[src/rtl/cacheline_mem_arbiter_pkg.sv]
// Shared types and constants for the cache-line memory arbiter.
// A line moves over the memory port as LINE_BITS/BEAT_BITS beats.
package cacheline_mem_arbiter_pkg;

  localparam int LINE_BITS = 256;
  localparam int BEAT_BITS = 64;
  localparam logic [1:0] LAST_BEAT = 2'd3;

  typedef enum logic [2:0] {
    IDLE,
    RD_ISSUE,
    RD_WAIT,
    WR_BURST,
    DONE
  } state_e;

  typedef enum logic {
    REQ_I,
    REQ_D
  } req_id_e;

  function automatic logic [BEAT_BITS-1:0] line_slice(
    input logic [LINE_BITS-1:0] line,
    input logic [1:0]           k
  );
    return line[int'(k)*BEAT_BITS +: BEAT_BITS];
  endfunction

endpackage

[src/rtl/cacheline_mem_arbiter.sv]
// Round-robin arbiter sharing one burst-memory port between icache and dcache.
// One line transaction at a time; every output is driven from registered state.
module cacheline_mem_arbiter
  import cacheline_mem_arbiter_pkg::*;
(
  input  logic                 clk,
  input  logic                 rst,
  input  logic [31:0]          i_addr,
  input  logic                 i_read,
  output logic [LINE_BITS-1:0] i_rdata,
  output logic                 i_resp,
  input  logic [31:0]          d_addr,
  input  logic                 d_read,
  input  logic                 d_write,
  input  logic [LINE_BITS-1:0] d_wdata,
  output logic [LINE_BITS-1:0] d_rdata,
  output logic                 d_resp,
  output logic [31:0]          bmem_addr,
  output logic                 bmem_read,
  output logic                 bmem_write,
  output logic [BEAT_BITS-1:0] bmem_wdata,
  input  logic                 bmem_ready,
  input  logic [BEAT_BITS-1:0] bmem_rdata,
  input  logic                 bmem_rvalid
);

  state_e               state;
  req_id_e              owner;
  req_id_e              last_grant;
  logic [1:0]           beat;
  logic [LINE_BITS-1:0] line_buf;

  logic        any_req;
  logic        grant_d;
  logic        grant_write;
  logic [31:0] grant_addr;

  // On a tie the port that did not win last time is chosen.
  always_comb begin
    any_req     = i_read | d_read | d_write;
    grant_d     = (d_read | d_write) & (~i_read | (last_grant == REQ_I));
    grant_write = grant_d & d_write;
    grant_addr  = grant_d ? {d_addr[31:5], 5'b0} : {i_addr[31:5], 5'b0};
  end

  // The line buffer doubles as read assembly area and write source.
  assign i_rdata = line_buf;
  assign d_rdata = line_buf;

  always_ff @(posedge clk) begin
    if (rst) begin
      state      <= IDLE;
      owner      <= REQ_I;
      last_grant <= REQ_I;
      beat       <= 2'd0;
      line_buf   <= '0;
      bmem_addr  <= '0;
      bmem_read  <= 1'b0;
      bmem_write <= 1'b0;
      bmem_wdata <= '0;
      i_resp     <= 1'b0;
      d_resp     <= 1'b0;
    end else begin
      case (state)
        IDLE: begin
          if (any_req) begin
            owner      <= grant_d ? REQ_D : REQ_I;
            last_grant <= grant_d ? REQ_D : REQ_I;
            bmem_addr  <= grant_addr;
            beat       <= 2'd0;
            if (grant_write) begin
              line_buf   <= d_wdata;
              bmem_wdata <= d_wdata[BEAT_BITS-1:0];
              bmem_write <= 1'b1;
              state      <= WR_BURST;
            end else begin
              bmem_read <= 1'b1;
              state     <= RD_ISSUE;
            end
          end
        end

        RD_ISSUE: begin
          if (bmem_ready) begin
            bmem_read <= 1'b0;
            beat      <= 2'd0;
            state     <= RD_WAIT;
          end
        end

        RD_WAIT: begin
          if (bmem_rvalid) begin
            line_buf[int'(beat)*BEAT_BITS +: BEAT_BITS] <= bmem_rdata;
            beat <= beat + 2'd1;
            if (beat == LAST_BEAT) begin
              bmem_addr <= '0;
              i_resp    <= (owner == REQ_I);
              d_resp    <= (owner == REQ_D);
              state     <= DONE;
            end
          end
        end

        // Next slice is presented only once memory takes the current one.
        WR_BURST: begin
          if (bmem_ready) begin
            beat <= beat + 2'd1;
            if (beat == LAST_BEAT) begin
              bmem_write <= 1'b0;
              bmem_wdata <= '0;
              bmem_addr  <= '0;
              i_resp     <= (owner == REQ_I);
              d_resp     <= (owner == REQ_D);
              state      <= DONE;
            end else begin
              bmem_wdata <= line_slice(line_buf, beat + 2'd1);
            end
          end
        end

        DONE: begin
          i_resp <= 1'b0;
          d_resp <= 1'b0;
          state  <= IDLE;
        end

        default: state <= IDLE;
      endcase
    end
  end

endmodule
[config.mk]
export PLATFORM = ihp-sg13g2
export DESIGN_NAME = cacheline_mem_arbiter
export DESIGN_NICKNAME = d
export VERILOG_FILES = /design/src/rtl/cacheline_mem_arbiter_pkg.sv /design/src/rtl/cacheline_mem_arbiter.sv
export SDC_FILE = /design/constraint.sdc
export NUM_CORES = 1
export LEC_CHECK = 0
export ABC_AREA = 1
export CORE_AREA = 17 17 322 325
export DETAILED_ROUTE_END_ITERATION = 8
export DIE_AREA = 0 0 339 342
export DONT_BUFFER_PORTS = 1
export GPL_ROUTABILITY_DRIVEN = 0
export HOLD_SLACK_MARGIN = 0.06
export PLACE_DENSITY_LB_ADDON = 0.2
export SLEW_MARGIN = 10
export SYNTH_ARGS = -nofsm -noshare
export SYNTH_HDL_FRONTEND = slang
export SYNTH_SLANG_ARGS = --single-unit
[constraint.sdc]
create_clock -name clk -period 1.7 [get_ports clk]
set_clock_uncertainty 0.2 [all_clocks]
set_input_delay 0.425 -clock clk [delete_from_list [all_inputs] [get_ports clk]]
set_output_delay 0.425 -clock clk [all_outputs]
set_load 0.01 [all_outputs]
Word level (Yosys, flattened, before mapping)
Index checks and enable logic that the tools add are counted.

cells by class
  equal/unequal tests = 12
  shifts and indexed selects = 3
  $add $sub $neg = 2
  reductions and logical operators = 16
  bitwise operators = 8
  muxes and demuxes = 46

operator list
  cell                                                                        count
  256-bit 2-to-1 mux                                                          3
  256-bit one-hot mux with 2 select lines                                     1
  256-bit bitwise mux                                                         1
  64-bit 2-to-1 mux                                                           4
  64-bit by 33-bit variable shift with 256-bit output (first input constant)  1
  256-bit by 9-bit indexed part select with 64-bit output                     1
  64-bit by 33-bit indexed part select with 256-bit output                    1
  32-bit 2-to-1 mux                                                           5
  64-bit one-hot mux with 2 select lines                                      1
  32-bit one-hot mux with 3 select lines                                      1
  8-bit negator with 33-bit output                                            1
  4-bit AND reduction                                                         5
  3-bit 2-to-1 mux                                                            5
  1-bit 2-to-1 mux                                                            14
  2-bit inequality test (second input constant)                               7
  3-bit one-hot mux with 4 select lines                                       1
  2-bit 2-to-1 mux                                                            5
  5-bit AND reduction                                                         2
  2-bit one-hot mux with 4 select lines                                       1
  3-bit by 2-bit == test with 1-bit output (second input constant)            2
  1-bit one-hot mux with 3 select lines                                       2
  2-bit nonzero test                                                          3
  3-bit nonzero test                                                          2
  1-bit OR                                                                    4
  11 further kinds                                                            14

storage, ports and cells
  flip-flop bits (word level) = 362
  input bits = 391

Logic depth before layout (Yosys ltp)
Gate-level depths: netlist of the first run.

  word-level depth = 7
  gate-level depth with buffers = 15
  depth with buffers taken out = 10

Worst setup path before layout of the first run
OpenSTA, ideal clock, no wires.

  path kind = input to register
  start point = input port rst
  end point = register line_buf[35], in the netlist d_rdata[35]
  arrival time = 1172 ps
  required time = 1381 ps
  slack = 208 ps
  setup time = 119 ps
  stages on the path = 7
  cells stage by stage = buf_2 inv_1 buf_2 buf_1 buf_1 nand2_2 nor2_2

RTL lines
  item                             line                         source
  from (decl)                      cacheline_mem_arbiter.sv:7   input logic rst,
  to (signal assigned)             cacheline_mem_arbiter.sv:72  line_buf <= d_wdata;
  to (signal, indexed assignment)  cacheline_mem_arbiter.sv:93  line_buf[int'(beat)*BEAT_BITS +: BEAT_BITS] <= bmem_rdata;
  to (decl)                        cacheline_mem_arbiter.sv:31  logic [LINE_BITS-1:0] line_buf;

Worst setup path after layout of the first run
  start point = register state[1]
  end point = register line_buf[97], in the netlist d_rdata[97]

on the way
  longest elaborated chain between the ends = 3

RTL lines
  item                                                                                  line                         source
  from (decl)                                                                           cacheline_mem_arbiter.sv:27  state_e state;
  from (signal assigned)                                                                cacheline_mem_arbiter.sv:52  state <= IDLE;
  from (signal assigned)                                                                cacheline_mem_arbiter.sv:75  state <= WR_BURST;
  from (signal assigned)                                                                cacheline_mem_arbiter.sv:78  state <= RD_ISSUE;
  3-bit by 2-bit == test with 1-bit output / 3-bit logical NOT (equally long branches)  cacheline_mem_arbiter.sv:64  case (state)
  2-bit inequality test (no line) / 2-bit nonzero test (equally long branches)          -
  4-bit AND reduction (no line)                                                         -

Several ways; a longest one is shown, not always the timed one.
A chain may end at the register's enable or synchronous reset.

==> results of run 1 <==
==> cells in the mapped netlist (all sizes together) <==
cell type  number  area (µm²)
a22oi         127        1380
nand3          25         227
nor3            7        70.8
o21ai         362        3280
tielo           1        7.26
nor2          295        2970
nor2b         329        3540
nand2         702        6730
a21o           63         800
buf           509        5620
nand3b          1        12.7
tiehi           1        7.26
nand2b         37         336
a21oi         211        1980
inv           420        2310
dfrbpq        357       17500
==> power breakdown <==
group          switching [mW]  internal (mW)
sequential               3.94           15.6
combinational            11.9           9.05
clock                    2.70           4.92
total                    18.5           29.6
==> critical path: stages (launching register included) <==
cell	delay (ns)
dfrbpq_1	0.19
buf_2	0.11
inv_1	0.06
nor2_2	0.11
nand2_2	0.09
nor2_2	0.11
buf_8	0.12
buf_8	0.11
buf_1	0.14
a22oi_1	0.09
nor2b_2	0.11
nor2_2	0.06
==> cell families after synthesis <==
group | Yosys count | share of synthesized area
other | 2 | 0.000310
AO/OA/AOI/OAI | 763 | 0.159
buffers and inverters | 929 | 0.170
AND/OR/NAND/NOR | 1396 | 0.297
flip-flops | 357 | 0.374
==> metal layers <==
metal | global-route usage | up-vias | wire (µm)
Metal1 | - | 11336 | -
Metal2 | 0.350 | 10843 | 65600
Metal3 | 0.244 | 1150 | 62700
Metal4 | 0.0181 | 58 | 9820
Metal5 | 0.00548 | - | 1590
==> registers in the layout, indices dropped and copies added (netlist names) <==
signal and flops:
last_grant 1, d_resp 1, i_resp 1, bmem_write 1
d_rdata 256, state 3, bmem_wdata 64, beat 2
bmem_read 1, bmem_addr 27
==> stage by stage <==
step	worst slack (ns)	utilization	cell area [µm²]
2_1_floorplan	0.208	-	49400
3_3_place_gp	-0.142	0.532	48900
3_5_place_dp	-0.181	0.532	49000
4_1_cts	0.000734	0.572	52600
5_1_grt	-0.0173	0.574	52800
6_report	0.0768	0.574	52800
==> timing repair <==
| item | in CTS | in global routing |
|---|---|---|
| hold buffers | 59 | 0 |
| setup buffers | 6 | 3 |
| pin swaps | 4 | 3 |
| endpoints found under the hold margin | 67 | 0 |
| gates resized for setup | 11 | 36 |
| setup endpoints to repair | 187 | 270 |
==> final timing paths <==
kind                 startpoint             end  slack [ns]  cells past startpoint
setup / recovery       state[1]     d_rdata[97]        0.08                     11
hold / removal      d_wdata[35]  bmem_wdata[35]        0.11                      2
setup reg to reg       state[1]     d_rdata[97]        0.08                     11
hold reg to reg   bmem_addr[21]   bmem_addr[21]        0.14                      2
==> area by class of cell <==
class	count	area share
multi-input cells	2159	0.405
flip-flops and latches	357	0.331
repair buffers	534	0.121
tie cells	362	0.0498
clock buffers	58	0.0494
inverters	420	0.0437
==> qor.csv, run 1 <==
stage,metric,value,unit
sta,final.period_utilization,0.955,
floorplanning,taps,0,
sta,clock.fmax,0.616,GHz
placement,numPortBuffers,0,
grt,grt_pass1_vias,22645,
clocking,htreeDepth,3,
power_and_ir_drop,p_leak,2800,nW
finish,layout_commonest_cell,nand2_2,
status,outcome,"complete, no violations",
drt,drt-initial-drc-count,2030,
critical_path,critPathMaxFanout,8,
finish,final_cells,3890,
power_and_ir_drop,peakVddDrop,0.0269,V
critical_path,end_kind,flip-flop,
critical_path,cp_data_required_time,1.67,ns
clocking,path_clk_slew,0.02,ns
floorplanning,die_w,339,µm
sta,final_hold_viol_count,0,
grt,overflow,0,
sta,slew_violations,0,
floorplanning,core_area,92000,µm²
sta,holdWs,0.113,ns
critical_path,critical_path_class,flip-flop to flip-flop,
clocking,clk_latency,0.30,ns
synth,ys_ff_latch,357,
finish,fill_cells,5084,
finish,drive_gt1_frac,0.296,
critical_path,start_kind,flip-flop,
floorplanning,start_util,0.508,
synth,syn-mean-instance-area,13.6,µm²
drt,vias_per_cell,6.01,
power_and_ir_drop,fin_total_pwr,48.1,mW
clocking,cts_tree,done,
drt,drc,0,
min_path,hold_class,input pin to flip-flop,
drt,drt_first_pass_iters,5,
synth,yosysWarnings,1,
floorplanning,io-pin-count,1003,
synth,synth-seq-area-share,0.374,
sta,period_minus_slack,1.62,ns
sta,finalSetupTns,0,ns
sta,drv_fanout,0,
drt,wl,140,mm
critical_path,cp.arrival,1.59,ns
drt,final_antenna_net_count,0,
sta,setup_viol,0,
floorplanning,die_area,116000,µm²
finish,nets,4279,
placement,place_hpwl,115,mm
grt,grt_pass1_wl,194,mm
sta,relSlewSlack,0.860,
synth,syn-cell-area,46800,µm²
drt,routed-via-count,23387,
finish,seqCellArea,17500,µm²
job,max-cap-violations,0,
finish,syn2layout_area_growth,12.9,%
grt,grt_use_total,0.151,
power_and_ir_drop,powerDensity,912,nW/µm²
grt,grt_antenna_before_repair,0,
drt,wl_per_cell,35.9,µm
clocking,clock_sinks,357,
placement,dp.cells,3763,
clocking,cts_buffer_depth,3,
finish,multi_input_area,21400,µm²
sta,worst_pin_slew,0.352,ns
floorplanning,rows,80,
floorplanning,dieHeight,342,µm
clocking,cts_root_buf,buf_16,
clocking,cts_buffers,54,
finish,final_cell_mix,"nand2_2 (453), inv_1 (415), o21ai_1 (362), tiehi (357), dfrbpq_1 (356)",
synth,syn_inst,3447,
synth,ys_types,28,
finish,antenna_cells,0,
grt,grt_max_degree,10,
Power figures use the tool's default switching activity.
==> run 2, diff against run 1 <==
==> constraint.sdc (replaced) <==
create_clock -name clk -period 1.6 [get_ports clk]
set_clock_uncertainty 0.2 [all_clocks]
set_input_delay 0.4 -clock clk [delete_from_list [all_inputs] [get_ports clk]]
set_output_delay 0.4 -clock clk [all_outputs]
set_load 0.01 [all_outputs]
==> run 2 against run 1 <==
  * The flow now finishes with violations (setup timing)
  * Worst hold slack gained 0.023 ns
  * Via count increased by 2.2%
  * Setup slack got worse by 0.084 ns
  * Combinational power up 22%
  * Critical endpoint is now d_rdata[60]
  * Core utilization up 2.8 points
  * Clock power increased by 6.4%
  * Register-to-register slack got worse by 0.08 ns
  * Final cell count up 2.3%
  * Largest cell class unchanged
  * Flip-flop and latch count unchanged
  * Non-clock buffer count grew 91
  * Global-route usage grew 0.059 points
  * Critical path depth is 2 higher
==> qor.csv, run 2 (synthesized netlist as in run 1, its figures left out) <==
stage,metric,value,unit
power_and_ir_drop,p_switching,20.3,mW
sta,drv_fanout,0,
floorplanning,die_w,339,µm
clocking,cts_buffer_depth,3,
sta,slew_violations,0,
finish,syn2layout_area_growth,18.5,%
critical_path,end_kind,flip-flop,
power_and_ir_drop,power.internal,34.1,mW
job,max-cap-violations,0,
drt,drc,0,
floorplanning,die_area,116000,µm²
sta,clock.fmax,0.622,GHz
finish,finish.utilization,0.602,
power_and_ir_drop,combPwrFrac,0.467,
grt,grt_antenna_before_repair,0,
finish,final_cell_mix,"nand2_2 (465), inv_1 (413), o21ai_1 (362), tiehi (357), dfrbpq_1 (353)",
floorplanning,io-pin-count,1003,
drt,wl,141,mm
critical_path,critPathMaxFanout,8,
grt,grt_pass1_vias,22782,
clocking,clk_latency,0.30,ns
critical_path,cp.arrival,1.59,ns
finish,fill_cells,4904,
power_and_ir_drop,powerDensity,982,nW/µm²
drt,final_antenna_net_count,0,
finish,multi_input_area,21500,µm²
clocking,htreeDepth,3,
power_and_ir_drop,power_frac_clock,0.149,
placement,place_hpwl,115,mm
power_and_ir_drop,p_seq_frac,0.384,
grt,grt_pass1_wl,195,mm
drt,drt_first_pass_iters,5,
drt,wl_per_cell,35.5,µm
finish,drive_gt1_frac,0.323,
critical_path,critical_path_class,flip-flop to flip-flop,
power_and_ir_drop,p_sw_frac,0.373,
clocking,cts_root_buf,buf_16,
sta,worst_pin_slew,0.372,ns
finish,nets,4370,
power_and_ir_drop,p_leak,2710,nW
critical_path,start_kind,flip-flop,
sta,grt_setup_unrepaired,yes,
drt,routed.top_layer,Metal5,
floorplanning,start_util,0.508,
floorplanning,core_area,92000,µm²
finish,largest_reg_flops,256,
clocking,cts_buffers,54,
clocking,clock_sinks,357,
grt,grt_use_total,0.152,
power_and_ir_drop,peakVddDrop,0.0436,V
power_and_ir_drop,fin_total_pwr,54.4,mW
finish,layout_commonest_cell,nand2_2,
drt,drt-metal2-wl,65.7,mm
drt,vias_per_cell,6.00,
finish,antenna_cells,0,
status,violations,setup timing,
grt,overflow,0,
clocking,path_clk_slew,0.03,ns
sta,final.period_utilization,1.00,
drt,routed-via-count,23894,
sta,relSlewSlack,0.852,
floorplanning,rows,80,
placement,numPortBuffers,0,
drt,dr_wl_metal4,10.5,mm
floorplanning,dieHeight,342,µm
status,outcome,"complete, but fails checks",
drt,metal3_length,63.5,mm
sta,final_hold_viol_count,0,
drt,drt-initial-drc-count,2123,
critical_path,cp_data_required_time,1.58,ns
sta,period_minus_slack,1.61,ns
grt,grt_max_degree,10,
min_path,hold_class,input pin to flip-flop,
clocking,cts_tree,done,
finish,seqCellArea,17500,µm²
floorplanning,taps,0,
sta,postLayoutSetupSlackWorst,-0.00753,ns
sta,setup_viol,1,
run 2: layer usage:
metal,up-vias,global-route usage
Metal2,11093,0.349
Metal1,11540,-
Metal4,56,0.0180
Metal3,1205,0.247
Metal5,-,0.00536
run 2: worst paths after layout:
check,start,endpoint,slack [ns],depth (start not counted)
max,state[1],d_rdata[60],-0.008,13
min,d_wdata[63],bmem_wdata[63],0.14,4
max reg2reg,state[1],d_rdata[60],-0.008,13
min reg2reg,bmem_addr[21],bmem_addr[21],0.14,2
run 2: cell type report:
class                           count  share of cell area
Multi-Input combinational cell   2159               0.389
Sequential cell                   357               0.316
Timing Repair Buffer              625               0.159
Tie cell                          362              0.0474
Clock buffer                       58              0.0471
Inverter                          420              0.0418
run 2: stage by stage:
step	setup slack, ns	hold WS, ns	instance area, µm²	setup TNS (ns)	instances
detailed placement	-0.553	0.132	49800	-92.34	3805
floorplan	0.133	0.0954	49400	0	3807
global route	-0.0600	0.0746	55400	-4.28	3981
global placement	-0.231	0.130	49800	-30.79	3799
CTS	-0.00151	0.0705	53800	-0.00274	3940
finish	-0.00753	0.136	55400	-0.00753	3981
run 2: power by group through the flow:
stage	clock [mW]	combinational [mW]	sequential, mW
final	8.11	25.4	20.9
after global routing	8.44	27.4	21.2
after CTS	8.10	22.9	20.9
after detailed placement	0	22.2	21.0
after global placement	0	21.6	21.0
after floorplan	0	18.6	18.5
run 2: what timing repair did:
item / 4_1_cts / 5_1_grt
setup endpoints to repair: 301 / 314
gates cloned: 0 / 0
gates resized for setup: 45 / 168
hold buffers: 64 / 0
setup buffers: 14 / 44
endpoints found under the hold margin: 72 / 0
pin swaps: 7 / 20
run 2: worst max-delay path, stage by stage, from the launching register on:
cell	delay [ns]
dfrbpq_2	0.22
nand2_2	0.08
nor2_2	0.09
buf_2	0.10
buf_8	0.08
buf_16	0.08
nand2_1	0.07
nand3_1	0.08
buf_1	0.11
buf_8	0.11
buf_4	0.14
nand2_2	0.07
nand2_2	0.04
nor2_2	0.03
==> run 3, diff against run 2 <==
--- a/config.mk
+++ b/config.mk
@@ -12,6 +12,7 @@
 export DONT_BUFFER_PORTS = 1
 export GPL_ROUTABILITY_DRIVEN = 0
 export HOLD_SLACK_MARGIN = 0.06
+export MAX_ROUTING_LAYER = Metal4
 export PLACE_DENSITY_LB_ADDON = 0.2
 export SLEW_MARGIN = 10
 export SYNTH_ARGS = -nofsm -noshare
==> run 3 against run 2 <==
  * The flow now finishes without violations
  * Final cell count shrank 0.13%
  * Core utilization grew 0.24 points
  * Wire length grew 0.14%
  * Setup slack gained 0.028 ns
  * Critical path depth shrank 1
  * Register-to-register slack gained 0.03 ns
  * Via count grew 0.10%
  * Worst hold slack gained 0.0028 ns
  * Critical endpoint is now d_rdata[194]
==> qor.csv, run 3 (synthesized netlist as in run 1, its figures left out) <==
stage,metric,value,unit
status,outcome,"complete, no violations",
floorplanning,dieHeight,342,µm
floorplanning,rows,80,
finish,largest_reg_flops,256,
sta,grt_setup_unrepaired,yes,
finish,nets,4365,
placement,numPortBuffers,0,
drt,drc,0,
grt,grt_pass1_vias,22990,
finish,fill_cells,4886,
floorplanning,start_util,0.508,
floorplanning,die_area,116000,µm²
sta,period_minus_slack,1.58,ns
drt,drt-initial-drc-count,2268,
sta,slew_violations,0,
sta,final.period_utilization,0.987,
clocking,clk_latency,0.29,ns
critical_path,cp.arrival,1.56,ns
critical_path,critPathMaxStageDelay,0.21,ns
floorplanning,core_area,92000,µm²
grt,overflow,0,
critical_path,start_kind,flip-flop,
sta,final_hold_viol_count,0,
critical_path,end_kind,flip-flop,
critical_path,crit_path_cell_trace,nand2_2 -> nor2_2 -> buf_8 -> inv_8 -> nand2_2 -> nand3_1 -> buf_8 -> buf_16 -> buf_16 -> buf_1 -> nor2b_1 -> nor2_1,
sta,clock.fmax,0.633,GHz
sta,setup_viol,0,
finish,syn2layout_area_growth,19.0,%
finish,antenna_cells,0,
clocking,cts_buffers,54,
power_and_ir_drop,peakVddDrop,0.0412,V
clocking,cts_tree,done,
sta,drv_fanout,0,
sta,relSlewSlack,0.861,
drt,final_antenna_net_count,0,
clocking,cts_root_buf,buf_16,
finish,drive_gt1_frac,0.323,
finish,layout_commonest_cell,nand2_2,
floorplanning,io-pin-count,1003,
grt,grt_antenna_before_repair,0,
drt,dr_wl_metal4,8.89,mm
min_path,hold_class,input pin to flip-flop,
finish,final_cell_mix,"nand2_2 (466), inv_1 (413), o21ai_1 (362), tiehi (357), dfrbpq_1 (352)",
sta,postLayoutSetupSlackWorst,0.0204,ns
clocking,cts_buffer_depth,3,
clocking,htreeDepth,3,
drt,metal3_length,65.0,mm
floorplanning,die_w,339,µm
placement,place_ws,-0.553,ns
power_and_ir_drop,powerDensity,987,nW/µm²
power_and_ir_drop,fin_total_pwr,54.9,mW
drt,drt_first_pass_iters,5,
drt,wl,141,mm
critical_path,cp_data_required_time,1.58,ns
critical_path,critical_path_class,flip-flop to flip-flop,
job,max-cap-violations,0,
drt,routed-via-count,23918,
drt,routed.top_layer,Metal4,
clocking,clock_sinks,357,
critical_path,slowest_stage,dfrbpq_2,
clocking,path_clk_slew,0.03,ns
grt,grt_pass1_wl,197,mm
power_and_ir_drop,p_leak,2710,nW
drt,vias_per_cell,6.02,
drt,wl_per_cell,35.5,µm
drt,drt-metal2-wl,67.4,mm
placement,place_hpwl,115,mm
grt,grt_max_degree,10,
floorplanning,taps,0,
critical_path,critPathMaxFanout,8,
grt,grt_use_total,0.210,
sta,worst_pin_slew,0.349,ns
## run 3: metrics by stage
step | area, µm² | TNS (ns) | hold WS [ns] | utilization | std cells
after floorplan | 49400 | 0 | 0.0954 | - | 3807
after global placement | 49800 | -30.79 | 0.130 | 0.541 | 3799
after detailed placement | 49800 | -92.34 | 0.132 | 0.541 | 3805
after CTS | 53800 | -0.00274 | 0.0705 | 0.585 | 3940
after global routing | 55600 | -1.44 | 0.0668 | 0.605 | 3976
final | 55600 | 0 | 0.139 | 0.605 | 3976
## run 3: report_power, final
group / total (mW) / internal (mW) / switching (mW)
Clock: 8.10 / 5.22 / 2.87
Sequential: 20.9 / 16.6 / 4.26
Combinational: 25.9 / 12.6 / 13.3
## run 3: worst paths after layout
path / startpoint / to / slack, ns / cells past startpoint
setup / recovery: state[1] / d_rdata[194] / 0.02 / 12
hold / removal: d_wdata[63] / bmem_wdata[63] / 0.14 / 4
setup reg to reg: state[1] / d_rdata[194] / 0.02 / 12
hold reg to reg: bmem_addr[21] / bmem_addr[21] / 0.14 / 2
## run 3: final cells by class
type | instances | area [µm²] | area share
tie cells | 362 | 2630 | 0.0472
clock buffers | 58 | 2610 | 0.0469
multi-input cells | 2159 | 21500 | 0.387
flip-flops and latches | 357 | 17500 | 0.315
inverters | 420 | 2310 | 0.0416
repair buffers | 620 | 9050 | 0.163
## run 3: what timing repair did
action / CTS / global route
setup endpoints to repair: 301 / 314
hold endpoints to repair: 72 / 0
gates resized for setup: 45 / 190
hold buffers: 64 / 0
setup buffers: 14 / 41
pin swaps: 7 / 24
## run 3: metal layers
layer | vias to the layer above | GRT usage
Metal1 | 11542 | -
Metal2 | 11197 | 0.360
Metal3 | 1179 | 0.253
Metal4 | 0 | 0.00699
Metal5 | - | -
## run 3: critical path: cells and delay by family, from the launching register on
| kind | cells | cell delay [ns] |
|---|---|---|
| and+or+nand+nor | 6 | 0.47 |
| DFF | 1 | 0.21 |
| buffers and inverters | 6 | 0.58 |
